<file path="config.mk">
export PLATFORM = ihp-sg13g2
export DESIGN_NAME = bit_ram_word_writer_flat
export DESIGN_NICKNAME = d
export VERILOG_FILES = /design/src/rtl/bit_ram_pkg.sv /design/src/rtl/bit_ram_word_writer_if.sv /design/src/rtl/bit_ram_req_fifo.sv /design/src/rtl/bit_ram_word_writer.sv /design/src/flat_wrapper.sv
export SDC_FILE = /design/constraint.sdc
export NUM_CORES = 1
export LEC_CHECK = 0
export BUFFER_PORTS_ARGS = -buffer_cell sg13g2_buf_2
export CORE_MARGIN = 24
export CORE_UTILIZATION = 55
export CTS_CLUSTER_DIAMETER = 120
export DETAILED_ROUTE_END_ITERATION = 10
export HOLD_SLACK_MARGIN = 0.08
export PLACE_DENSITY = 0.84
export SETUP_SLACK_MARGIN = 0.4
export SYNTH_ARGS = -nofsm -noshare
export SYNTH_HDL_FRONTEND = slang
export SYNTH_HIERARCHICAL = 1
export SYNTH_SLANG_ARGS = --single-unit
</file>
<file path="constraint.sdc">
create_clock -name clk -period 2.15 [get_ports clk]
set_input_delay 0.1075 -clock clk [delete_from_list [all_inputs] [get_ports clk]]
set_output_delay 0.1075 -clock clk [all_outputs]
set_load 0.005 [all_outputs]
</file>
<file path="src/rtl/bit_ram_pkg.sv">
// Shared definitions for the 1-bit-wide, 16384-deep bit RAM and its word writer.
// The request struct is the FIFO payload between the accept port and the serializer.
package bit_ram_pkg;

  localparam int unsigned RAM_ADDR_W   = 14;
  localparam int unsigned RAM_DEPTH    = 16384;
  localparam int unsigned RAM_WINDOW_W = 17;
  localparam int unsigned REQ_LEN_W    = $clog2(RAM_WINDOW_W + 1);

  typedef enum logic {
    ST_IDLE,
    ST_WRITE
  } state_e;

  typedef struct packed {
    logic [RAM_ADDR_W-1:0]   addr;
    logic [RAM_WINDOW_W-1:0] data;
    logic [REQ_LEN_W-1:0]    len;
  } req_t;

  // Longer requests are truncated to one RAM window.
  function automatic logic [REQ_LEN_W-1:0] clamp_len(input logic [REQ_LEN_W-1:0] len);
    return (len > REQ_LEN_W'(RAM_WINDOW_W)) ? REQ_LEN_W'(RAM_WINDOW_W) : len;
  endfunction

endpackage

</file>
<file path="src/rtl/bit_ram_word_writer_if.sv">
// Request handshake plus the single RAM write port driven by the word writer.
// master = upstream requester, slave = the writer.
interface bit_ram_word_writer_if
  import bit_ram_pkg::*;
#(
  parameter int unsigned WORD_W = RAM_WINDOW_W,
  parameter int unsigned ADDR_W = RAM_ADDR_W,
  parameter int unsigned LEN_W  = $clog2(WORD_W + 1)
);

  logic              in_valid;
  logic              in_ready;
  logic [ADDR_W-1:0] in_addr;
  logic [WORD_W-1:0] in_data;
  logic [LEN_W-1:0]  in_len;

  logic              ram_store;
  logic [ADDR_W-1:0] ram_address;
  logic              ram_datain;
  logic              word_done;
  logic              busy;

  modport master (
    output in_valid, in_addr, in_data, in_len,
    input  in_ready, ram_store, ram_address, ram_datain, word_done, busy
  );

  modport slave (
    input  in_valid, in_addr, in_data, in_len,
    output in_ready, ram_store, ram_address, ram_datain, word_done, busy
  );

endinterface

</file>
<file path="src/rtl/bit_ram_req_fifo.sv">
// Small synchronous FIFO of pending write requests with occupancy count.
// Caller guarantees no push when full and no pop when empty.
module bit_ram_req_fifo
  import bit_ram_pkg::*;
#(
  parameter int unsigned DEPTH = 2,
  localparam int unsigned CNT_W = $clog2(DEPTH + 1)
) (
  input  logic             clk,
  input  logic             clear_n,
  input  logic             push,
  input  req_t             push_data,
  input  logic             pop,
  output req_t             head,
  output logic [CNT_W-1:0] count,
  output logic             full,
  output logic             empty
);

  localparam int unsigned PTR_W = (DEPTH > 1) ? $clog2(DEPTH) : 1;

  req_t             mem [DEPTH];
  logic [PTR_W-1:0] wr_ptr;
  logic [PTR_W-1:0] rd_ptr;

  function automatic logic [PTR_W-1:0] ptr_inc(input logic [PTR_W-1:0] p);
    return (p == PTR_W'(DEPTH - 1)) ? '0 : p + PTR_W'(1);
  endfunction

  // Storage is not reset; only pointers and count define validity.
  always_ff @(posedge clk) begin
    if (push) begin
      mem[wr_ptr] <= push_data;
    end
  end

  always_ff @(posedge clk or negedge clear_n) begin
    if (!clear_n) begin
      wr_ptr <= '0;
      rd_ptr <= '0;
      count  <= '0;
    end else begin
      if (push) begin
        wr_ptr <= ptr_inc(wr_ptr);
      end
      if (pop) begin
        rd_ptr <= ptr_inc(rd_ptr);
      end
      if (push && !pop) begin
        count <= count + CNT_W'(1);
      end else if (pop && !push) begin
        count <= count - CNT_W'(1);
      end
    end
  end

  assign head  = mem[rd_ptr];
  assign full  = (count == CNT_W'(DEPTH));
  assign empty = (count == '0);

endmodule

</file>
<file path="src/rtl/bit_ram_word_writer.sv">
// Serializes buffered word-write requests onto one bit-RAM write port, MSB first,
// one bit per cycle into consecutive (wrapping) bit addresses.
module bit_ram_word_writer
  import bit_ram_pkg::*;
#(
  parameter int unsigned WORD_W     = RAM_WINDOW_W,
  parameter int unsigned ADDR_W     = $clog2(RAM_DEPTH),
  parameter int unsigned FIFO_DEPTH = 2,
  parameter int unsigned LEN_W      = $clog2(WORD_W + 1)
) (
  input logic                  clk,
  input logic                  clear_n,
  bit_ram_word_writer_if.slave bus
);

  localparam int unsigned CNT_W = $clog2(FIFO_DEPTH + 1);

  req_t             push_req;
  req_t             head;
  logic             push_c;
  logic             pop_c;
  logic             fifo_full;
  logic             fifo_empty;
  logic [CNT_W-1:0] count;
  logic [CNT_W-1:0] cnt_nxt;

  state_e            state;
  state_e            state_nxt;
  logic [WORD_W-1:0] shreg;
  logic [WORD_W-1:0] aligned;
  logic [LEN_W-1:0]  head_len;
  logic [LEN_W-1:0]  rem;

  logic              in_ready_q;
  logic              busy_q;
  logic              ram_store_q;
  logic [ADDR_W-1:0] ram_address_q;
  logic              ram_datain_q;
  logic              word_done_q;

  // Zero-length requests are consumed here and never reach the FIFO.
  assign push_c = bus.in_valid && in_ready_q && !fifo_full && (bus.in_len != '0);

  always_comb begin
    push_req      = '0;
    push_req.addr = RAM_ADDR_W'(bus.in_addr);
    push_req.data = RAM_WINDOW_W'(bus.in_data);
    push_req.len  = clamp_len(REQ_LEN_W'(bus.in_len));
  end

  bit_ram_req_fifo #(
    .DEPTH(FIFO_DEPTH)
  ) u_fifo (
    .clk      (clk),
    .clear_n  (clear_n),
    .push     (push_c),
    .push_data(push_req),
    .pop      (pop_c),
    .head     (head),
    .count    (count),
    .full     (fifo_full),
    .empty    (fifo_empty)
  );

  // Word left-aligned so its MSB sits at the top of the shift register.
  assign head_len = LEN_W'(head.len);
  assign aligned  = WORD_W'(head.data) << (LEN_W'(WORD_W) - head_len);
  assign cnt_nxt  = count + CNT_W'(push_c) - CNT_W'(pop_c);

  // Next state and pop: a new word is loaded while idle or right on the last bit.
  always_comb begin
    state_nxt = state;
    pop_c     = 1'b0;
    unique case (state)
      ST_IDLE: begin
        if (!fifo_empty) begin
          pop_c     = 1'b1;
          state_nxt = ST_WRITE;
        end
      end
      ST_WRITE: begin
        if (rem == '0) begin
          if (!fifo_empty) begin
            pop_c = 1'b1;
          end else begin
            state_nxt = ST_IDLE;
          end
        end
      end
      default: state_nxt = ST_IDLE;
    endcase
  end

  always_ff @(posedge clk or negedge clear_n) begin
    if (!clear_n) begin
      state         <= ST_IDLE;
      shreg         <= '0;
      rem           <= '0;
      in_ready_q    <= 1'b0;
      busy_q        <= 1'b0;
      ram_store_q   <= 1'b0;
      ram_address_q <= '0;
      ram_datain_q  <= 1'b0;
      word_done_q   <= 1'b0;
    end else begin
      state      <= state_nxt;
      in_ready_q <= (cnt_nxt < CNT_W'(FIFO_DEPTH));
      busy_q     <= (state_nxt == ST_WRITE) || (cnt_nxt != '0);
      if (pop_c) begin
        ram_store_q   <= 1'b1;
        ram_address_q <= ADDR_W'(head.addr);
        ram_datain_q  <= aligned[WORD_W-1];
        shreg         <= aligned << 1;
        rem           <= head_len - LEN_W'(1);
        word_done_q   <= (head_len == LEN_W'(1));
      end else if ((state == ST_WRITE) && (rem != '0)) begin
        ram_store_q   <= 1'b1;
        ram_address_q <= ram_address_q + ADDR_W'(1);
        ram_datain_q  <= shreg[WORD_W-1];
        shreg         <= shreg << 1;
        rem           <= rem - LEN_W'(1);
        word_done_q   <= (rem == LEN_W'(1));
      end else begin
        ram_store_q <= 1'b0;
        word_done_q <= 1'b0;
      end
    end
  end

  assign bus.in_ready    = in_ready_q;
  assign bus.busy        = busy_q;
  assign bus.ram_store   = ram_store_q;
  assign bus.ram_address = ram_address_q;
  assign bus.ram_datain  = ram_datain_q;
  assign bus.word_done   = word_done_q;

endmodule

</file>
<file path="src/flat_wrapper.sv">
// flat-port wrapper written by rule: the top's interface ports become plain ports
module bit_ram_word_writer_flat import bit_ram_pkg::*;
#(
  parameter int unsigned WORD_W     = RAM_WINDOW_W,
  parameter int unsigned ADDR_W     = $clog2(RAM_DEPTH),
  parameter int unsigned FIFO_DEPTH = 2,
  parameter int unsigned LEN_W      = $clog2(WORD_W + 1)
)
  (clk, clear_n, bus_in_valid, bus_in_addr, bus_in_data, bus_in_len, bus_in_ready, bus_ram_store, bus_ram_address, bus_ram_datain, bus_word_done, bus_busy);
  bit_ram_word_writer_if #(.WORD_W(WORD_W), .ADDR_W(ADDR_W), .LEN_W(LEN_W)) bus_i ();
  input logic clk;
  input logic clear_n;
  input wire logic [$bits(bus_i.in_valid)-1:0] bus_in_valid;
  input wire logic [$bits(bus_i.in_addr)-1:0] bus_in_addr;
  input wire logic [$bits(bus_i.in_data)-1:0] bus_in_data;
  input wire logic [$bits(bus_i.in_len)-1:0] bus_in_len;
  output wire logic [$bits(bus_i.in_ready)-1:0] bus_in_ready;
  output wire logic [$bits(bus_i.ram_store)-1:0] bus_ram_store;
  output wire logic [$bits(bus_i.ram_address)-1:0] bus_ram_address;
  output wire logic [$bits(bus_i.ram_datain)-1:0] bus_ram_datain;
  output wire logic [$bits(bus_i.word_done)-1:0] bus_word_done;
  output wire logic [$bits(bus_i.busy)-1:0] bus_busy;
  assign bus_i.in_valid = bus_in_valid;
  assign bus_i.in_addr = bus_in_addr;
  assign bus_i.in_data = bus_in_data;
  assign bus_i.in_len = bus_in_len;
  assign bus_in_ready = bus_i.in_ready;
  assign bus_ram_store = bus_i.ram_store;
  assign bus_ram_address = bus_i.ram_address;
  assign bus_ram_datain = bus_i.ram_datain;
  assign bus_word_done = bus_i.word_done;
  assign bus_busy = bus_i.busy;
  bit_ram_word_writer #(.WORD_W(WORD_W), .ADDR_W(ADDR_W), .FIFO_DEPTH(FIFO_DEPTH), .LEN_W(LEN_W)) u_core (.clk(clk), .clear_n(clear_n), .bus(bus_i));
endmodule
</file>
==> results of run 1 <==
## power by group through the flow
stage / registers (uW) / logic, uW / clock network (uW)
final: 4840 / 4810 / 3130
after global routing: 4900 / 5140 / 3270
after CTS: 4810 / 4610 / 3110
after detailed placement: 4810 / 4500 / 0
after global placement: 4760 / 4330 / 0
after floorplan: 4640 / 3760 / 0
## layout by cell type (no fill, tap or decap), types with 2 or more instances in the layout
cell type / synthesis / routed
a21o_1: 16 / 16
a21oi_1: 29 / 29
a221oi_1: 7 / 7
a22oi_1: 9 / 9
and2_1: 7 / 7
and3_1: 7 / 7
buf_1: 14 / 52
buf_16: 3 / 16
buf_2: 16 / 68
buf_4: 5 / 2
buf_8: 10 / 33
dfrbpq_1: 116 / 116
dlygate4sd3_1: 0 / 37
inv_1: 14 / 26
mux2_1: 130 / 129
mux2_2: 7 / 8
mux4_1: 11 / 11
nand2_1: 26 / 26
nand2_2: 2 / 2
nand2b_1: 11 / 11
nand3_1: 12 / 12
nand3b_1: 3 / 3
nor2_1: 26 / 26
nor2b_1: 10 / 10
nor3_1: 21 / 21
nor3_2: 2 / 2
nor4_1: 3 / 3
o21ai_1: 51 / 51
or2_1: 3 / 3
or3_1: 3 / 3
tiehi: 1 / 72
xnor2_1: 6 / 6
xor2_1: 6 / 6
## cell usage after synthesis (all sizes together)
cell	count
nor2b	11
buf	48
tiehi	1
or2	3
xnor2	6
and2	7
mux2	137
a22oi	9
nor3	23
a221oi	7
or3	3
nand2	28
a21oi	29
dfrbpq	116
mux4	11
nor2	27
inv	15
a21o	16
xor2	6
nand2b	11
nand3	12
and3	8
nand4	1
nand3b	3
nor4	4
o21ai	51
## cell families after synthesis
logic type | count (synthesis)
AO/OA/AOI/OAI | 112
XOR/XNOR | 12
buffers and inverters | 63
flip-flops | 116
AND/OR/NAND/NOR | 141
other | 1
multiplexers | 148
## worst max-delay path: stages, from the launching register on
cell and delay [ps]:
dfrbpq_1 210, buf_2 180, mux2_1 260, buf_1 150, nor2_2 140, mux2_1 210
or3_1 240, nand2b_1 120, a21oi_1 70
## metal layers
layer / vias to the layer above / wire (um) / track usage
Metal5: - / 12 / 0
Metal1: 2638 / - / -
Metal4: 5 / 1370 / 0.00275
Metal3: 269 / 10400 / 0.130
Metal2: 2610 / 13900 / 0.233
## worst max path at each step
stage / start / endpoint / slack, ps / depth (start not counted)
3_3_place_gp: u_core/u_fifo/rd_ptr / u_core/bus.ram_datain / 440 / 9
6_report: u_core/u_fifo/rd_ptr / u_core/shreg[9] / 450 / 8
5_1_grt: u_core/u_fifo/rd_ptr / u_core/shreg[9] / 370 / 8
2_1_floorplan: u_core/u_fifo/rd_ptr / u_core/bus.ram_datain / 670 / 10
4_1_cts: u_core/u_fifo/rd_ptr / u_core/bus.ram_datain / 430 / 9
3_5_place_dp: u_core/u_fifo/rd_ptr / u_core/shreg[11] / 340 / 8
## state kept, by name (all words and copies together), names as in the netlist, 2 cells and up
signal,cells
u_core/u_fifo/count,2
u_core/bus.ram_address,14
u_core/rem,5
u_core/u_fifo/mem,72
u_core/shreg,16
## layout make-up
type	instances	area share
Sequential cell	116	0.379
Multi-Input combinational cell	413	0.367
Timing Repair Buffer	159	0.109
Clock buffer	49	0.100
Tie cell	72	0.0349
Inverter	15	0.00557
Clock inverter	12	0.00436
## repair_timing
item | 4_1_cts | 5_1_grt
pin swaps | 0 | 1
hold buffers | 37 | 0
setup buffers | 0 | 8
cloned | 0 | 0
hold endpoints to repair | 76 | 0
resized for setup | 1 | 6
endpoints found under the setup margin | 8 | 14
## metrics by stage
stage / hold WS (ps) / worst slack, ps / instances
finish: 245 / 447 / 836
global route: 271 / 372 / 836
CTS: 240 / 425 / 828
detailed placement: 295 / 344 / 730
global placement: 294 / 442 / 730
floorplan: 205 / 675 / 664
==> flow_summary.yaml, run 1 <==
run_status:
  status: "finished with violations"
  violations: "max-fanout violations"
drt:
  avgRoutedWirePerCell_um: 30.7
  routed_wl_mm: 25.6
  drc: 0
  via_count: 5522
  vias_per_cell: 6.61
  drt_pass1_iterations: 5
  first_iter_violations: 423
  ant_nets: 0
final_layout:
  n_antenna_cell: 0
  seqCellArea_um2: 5680
  fin_nets: 865
  final_area_um2: 15000
  multi_input_comb_area_um2: 5500
  utilization: 0.708
  n_fill_cell: 858
  drive_gt1_frac: 0.163
  area_growth_pct: 25.3
floorplan:
  die-area_um2: 38200
  io_pins: 58
  die_h_um: 195
  core_area_um2: 21200
  rows: 38
  initial_core_util: 0.565
  die_w_um: 195
  n_tap_cell: 0
logic_synthesis:
  netlist_instances: 593
  synth_area_leaders: "dfrbpq_1 47%, mux2_1 20%, o21ai_1 3.9%"
  synth_comb_area_leader: "multiplexers"
  yosysTopAreaCell: "dfrbpq_1"
  synth-seq-cells: 116
  synth_top_area_frac: 0.475
  synthXorXnorAreaFrac: 0.0146
  yosys.area_share.simple: 0.107
  synth.cell_area_um2: 12000
  ys_seq_area_frac: 0.475
  synth_cell_types: 38
  synth_compound_area_frac: 0.0943
  synth_warnings: 5
  muxShareOfSynthArea: 0.244
  syn_area_per_cell_um2: 20.2
worst_hold_path:
  whs_path_depth: 5
  min_to: "u_core/u_fifo/wr_ptr"
  min_from: "bus_in_valid"
  hold_class: "in2reg"
setup_path:
  r2r_start: "u_core/u_fifo/rd_ptr"
  cp.required_ps: 2390
  timing.rr.end: "u_core/shreg[9]"
  reg2regPathDepth: 8
  end_kind: "flip-flop"
  arrival_ps: 1950
  criticalPathCategory: "reg2reg"
  crit_path_max_fanout: 8
  startpoint_type: "flip-flop"
  r2r_setup_slack_ps: 450
clock_tree:
  clock_sinks: 116
  clk_pin_slew_ps: 20
  clock_path_buffers: 3
  cts_inserted_buffers: 49
  cts_root_buf: "buf_8"
  clock_latency_ps: 370
  cts_tree: "done"
  h-tree-depth: 5
timing:
  fin_setup_tns_ps: 0
  drv_slew: 0
  fin_skew_ps: 7.51
  slew-limit-headroom: 0.861
  tightest_slew_ps: 349
  fmax_mhz: 587
  timing.final.hold_violations: 0
  drv_fanout: 1
  finalSetupViolCount: 0
  min_period_ps: 1700
  timing.final.crit_share: 0.792
  rsz0062_at_grt: "true"
pwr:
  sw_frac_of_total: 0.297
  power_uw: 12800
  p_sw_uw: 3800
  clkPwrFrac: 0.245
  p_per_area_nw_per_um2: 852
  seqPwrFrac: 0.379
  p_leak_uw: 0.527
  vdd_ir_drop_max_uv: 10800
  p_int_uw: 8980
  share_comb_of_total_power: 0.376
global_routing:
  grt_usage: 0.0885
  grt_pass1_vias: 5600
  antenna_found_initial: 0
  grt_max_degree: 17
  grt_pass1_wl_mm: 39.5
  grt-ovfl-total: 0
placement:
  port_buffers: 57
  dp_hpwl_mm: 17.1
  place_area_um2: 12700
  gp_congestion: 0.507
job:
  drv_cap: 0
(Power assumes the default switching activity.)
==> inputs of run 2 (changes only) <==
--- a/config.mk
+++ b/config.mk
@@ -7,11 +7,11 @@
 export LEC_CHECK = 0
 export BUFFER_PORTS_ARGS = -buffer_cell sg13g2_buf_2
 export CORE_MARGIN = 24
-export CORE_UTILIZATION = 55
+export CORE_UTILIZATION = 54
 export CTS_CLUSTER_DIAMETER = 120
 export DETAILED_ROUTE_END_ITERATION = 10
 export HOLD_SLACK_MARGIN = 0.08
-export PLACE_DENSITY = 0.84
+export PLACE_DENSITY = 0.86
 export SETUP_SLACK_MARGIN = 0.4
 export SYNTH_ARGS = -nofsm -noshare
 export SYNTH_HDL_FRONTEND = slang
==> constraint.sdc (replaced) <==
create_clock -name clk -period 1.5 [get_ports clk]
set_input_delay 0.075 -clock clk [delete_from_list [all_inputs] [get_ports clk]]
set_output_delay 0.075 -clock clk [all_outputs]
set_load 0.005 [all_outputs]
==> run 2 against run 1 <==
  * The flow finishes with violations (max-fanout violations, negative setup slack)
  * Design area increased by 15%
  * Combinational power increased by 110%
  * Sequential power increased by 45%
  * Wire length increased by 52%
  * Cell count increased by 15%
  * Worst setup slack got worse by 520 ps
  * First-iteration DRC count increased to 2.8 times the previous value
  * Clock-buffer cell count unchanged
  * Critical path depth unchanged
  * Largest power group is now combinational logic
  * Hold slack got worse by 79 ps
  * Largest cell class unchanged
==> flow_summary.yaml, run 2 (same netlist as run 1, synthesis figures left out) <==
drt:
  routed_wl_mm: 39.0
  drc: 0
  wl_metal4_mm: 7.11
  drt_pass1_iterations: 5
  via_count: 7041
  wl_metal2_mm: 17.6
  vias_per_cell: 7.31
  metal3_length_mm: 14.1
  first_iter_violations: 1168
  avgRoutedWirePerCell_um: 40.5
  ant_nets: 0
floorplan:
  die-area_um2: 38700
  n_tap_cell: 0
  die_w_um: 197
  core_area_um2: 21400
  initial_core_util: 0.560
  io_pins: 58
  rows: 38
  die_h_um: 197
global_routing:
  grt-ovfl-total: 0
  antenna_found_initial: 0
  grt_max_degree: 17
  grt_pass1_wl_mm: 47.3
  grt_usage: 0.107
  grt_pass1_vias: 6381
setup_path:
  r2r_setup_slack_ps: -70
  crit_slowest_cell: "mux2_2"
  crit_path_max_fanout: 7
  crit_family: "multiplexers"
  r2r_start: "u_core/u_fifo/rd_ptr"
  crit_chain: "mux2_2 -> buf_8 -> buf_1 -> mux4_1 -> nand2_1 -> nand2_1 -> o21ai_1 -> o21ai_1"
  worst-path-stages: 8
  cp.required_ps: 1730
  reg2regPathDepth: 8
  max_stage_delay_ps: 280
  timing.rr.end: "u_core/shreg[14]"
  criticalPathCategory: "reg2reg"
  crit_buf_inv: 2
  startpoint_type: "flip-flop"
  arrival_ps: 1800
  end_kind: "flip-flop"
timing:
  fin_skew_ps: 22.9
  setup_slack_ps: -74.5
  min_period_ps: 1570
  slew-limit-headroom: 0.874
  drv_slew: 0
  timing.final.hold_violations: 0
  finalSetupViolCount: 2
  rsz0062_at_grt: "true"
  drv_fanout: 1
  tightest_slew_ps: 315
  fmax_mhz: 635
  timing.final.crit_share: 1.05
clock_tree:
  clock_path_buffers: 3
  clock_sinks: 116
  clock_latency_ps: 390
  cts_root_buf: "buf_8"
  cts_tree: "done"
  clk_pin_slew_ps: 30
  h-tree-depth: 5
  cts_inserted_buffers: 49
worst_hold_path:
  hold_class: "in2reg"
  whs_path_depth: 5
  min_from: "bus_in_len[2]"
  min_to: "u_core/u_fifo/mem[1][0]"
final_layout:
  area_growth_pct: 44.0
  utilization: 0.806
  layout_commonest_cell: "mux2_1"
  top_register: "u_core/u_fifo/mem"
  n_antenna_cell: 0
  final_cell_mix: "115 x mux2_1, 103 x buf_1, 102 x dfrbpq_1"
  n_fill_cell: 640
  fin_nets: 992
  largest_register_ffs: 72
  drive_gt1_frac: 0.289
run_status:
  status: "finished with violations"
  violations: "max-fanout violations, negative setup slack"
placement:
  port_buffers: 57
  dp_hpwl_mm: 18.0
  gp_congestion: 0.510
pwr:
  power_uw: 21900
  vdd_ir_drop_max_uv: 21200
  p_per_area_nw_per_um2: 1270
  p_leak_uw: 0.471
job:
  drv_cap: 0
## run 2: repair_timing
item | CTS | global route
pin swaps | 13 | 27
endpoints found under the setup margin | 113 | 114
setup buffers | 50 | 49
endpoints found under the hold margin | 75 | 0
hold buffers | 37 | 0
gates resized for setup | 96 | 79
## run 2: routing by layer
metal / vias to the layer above / track usage / share of wire
Metal2: 3295 / 0.281 / 0.45
Metal4: 54 / 0.0194 / 0.18
Metal3: 795 / 0.146 / 0.36
Metal1: 2897 / - / -
Metal5: - / 0 / 0.0077
## run 2: layout make-up
type                    count  area (um^2)  area share
tie cells                  72          523      0.0303
inverters                  15          107     0.00621
multi-input cells         413         5690       0.330
clock inverters            12         65.3     0.00379
clock buffers              49         1500      0.0873
repair buffers            286         3630       0.211
flip-flops and latches    116         5710       0.331
## run 2: where the power goes
group / switching (uW) / internal, uW / total [uW]
registers: 742 / 6270 / 7010
clock network: 1420 / 3180 / 4610
logic: 5150 / 5120 / 10300
total: 7320 / 14600 / 21900
## run 2: worst max-delay path by stage
stage,slack [ps],to,startpoint
final,-70,u_core/shreg[14],u_core/u_fifo/rd_ptr
after global routing,-70,u_core/shreg[14],u_core/u_fifo/rd_ptr
after CTS,130,u_core/shreg[11],u_core/u_fifo/rd_ptr
after detailed placement,30,u_core/shreg[11],u_core/u_fifo/rd_ptr
after global placement,80,u_core/bus.ram_datain,u_core/u_fifo/rd_ptr
after floorplan,110,u_core/shreg[9],u_core/u_fifo/rd_ptr
## run 2: through the flow
| step | cells | setup WS (ps) | setup TNS [ps] | cell area, um^2 | hold WS [ps] |
|---|---|---|---|---|---|
| floorplan | 664 | 110 | 0 | 12700 | 172 |
| global placement | 766 | 81.0 | 0 | 13200 | 271 |
| detailed placement | 766 | 32.8 | 0 | 13200 | 273 |
| CTS | 914 | 133 | 0 | 16400 | 134 |
| global route | 963 | -68.9 | -128 | 17200 | 153 |
| finish | 963 | -74.5 | -97.6 | 17200 | 167 |
## run 2: worst reg2reg max path: stages (launching register included)
cell and delay, ps:
dfrbpq_2 250, mux2_2 280, buf_8 120, buf_1 90, mux4_1 220, nand2_1 120, nand2_1 100, o21ai_1 80
o21ai_1 170
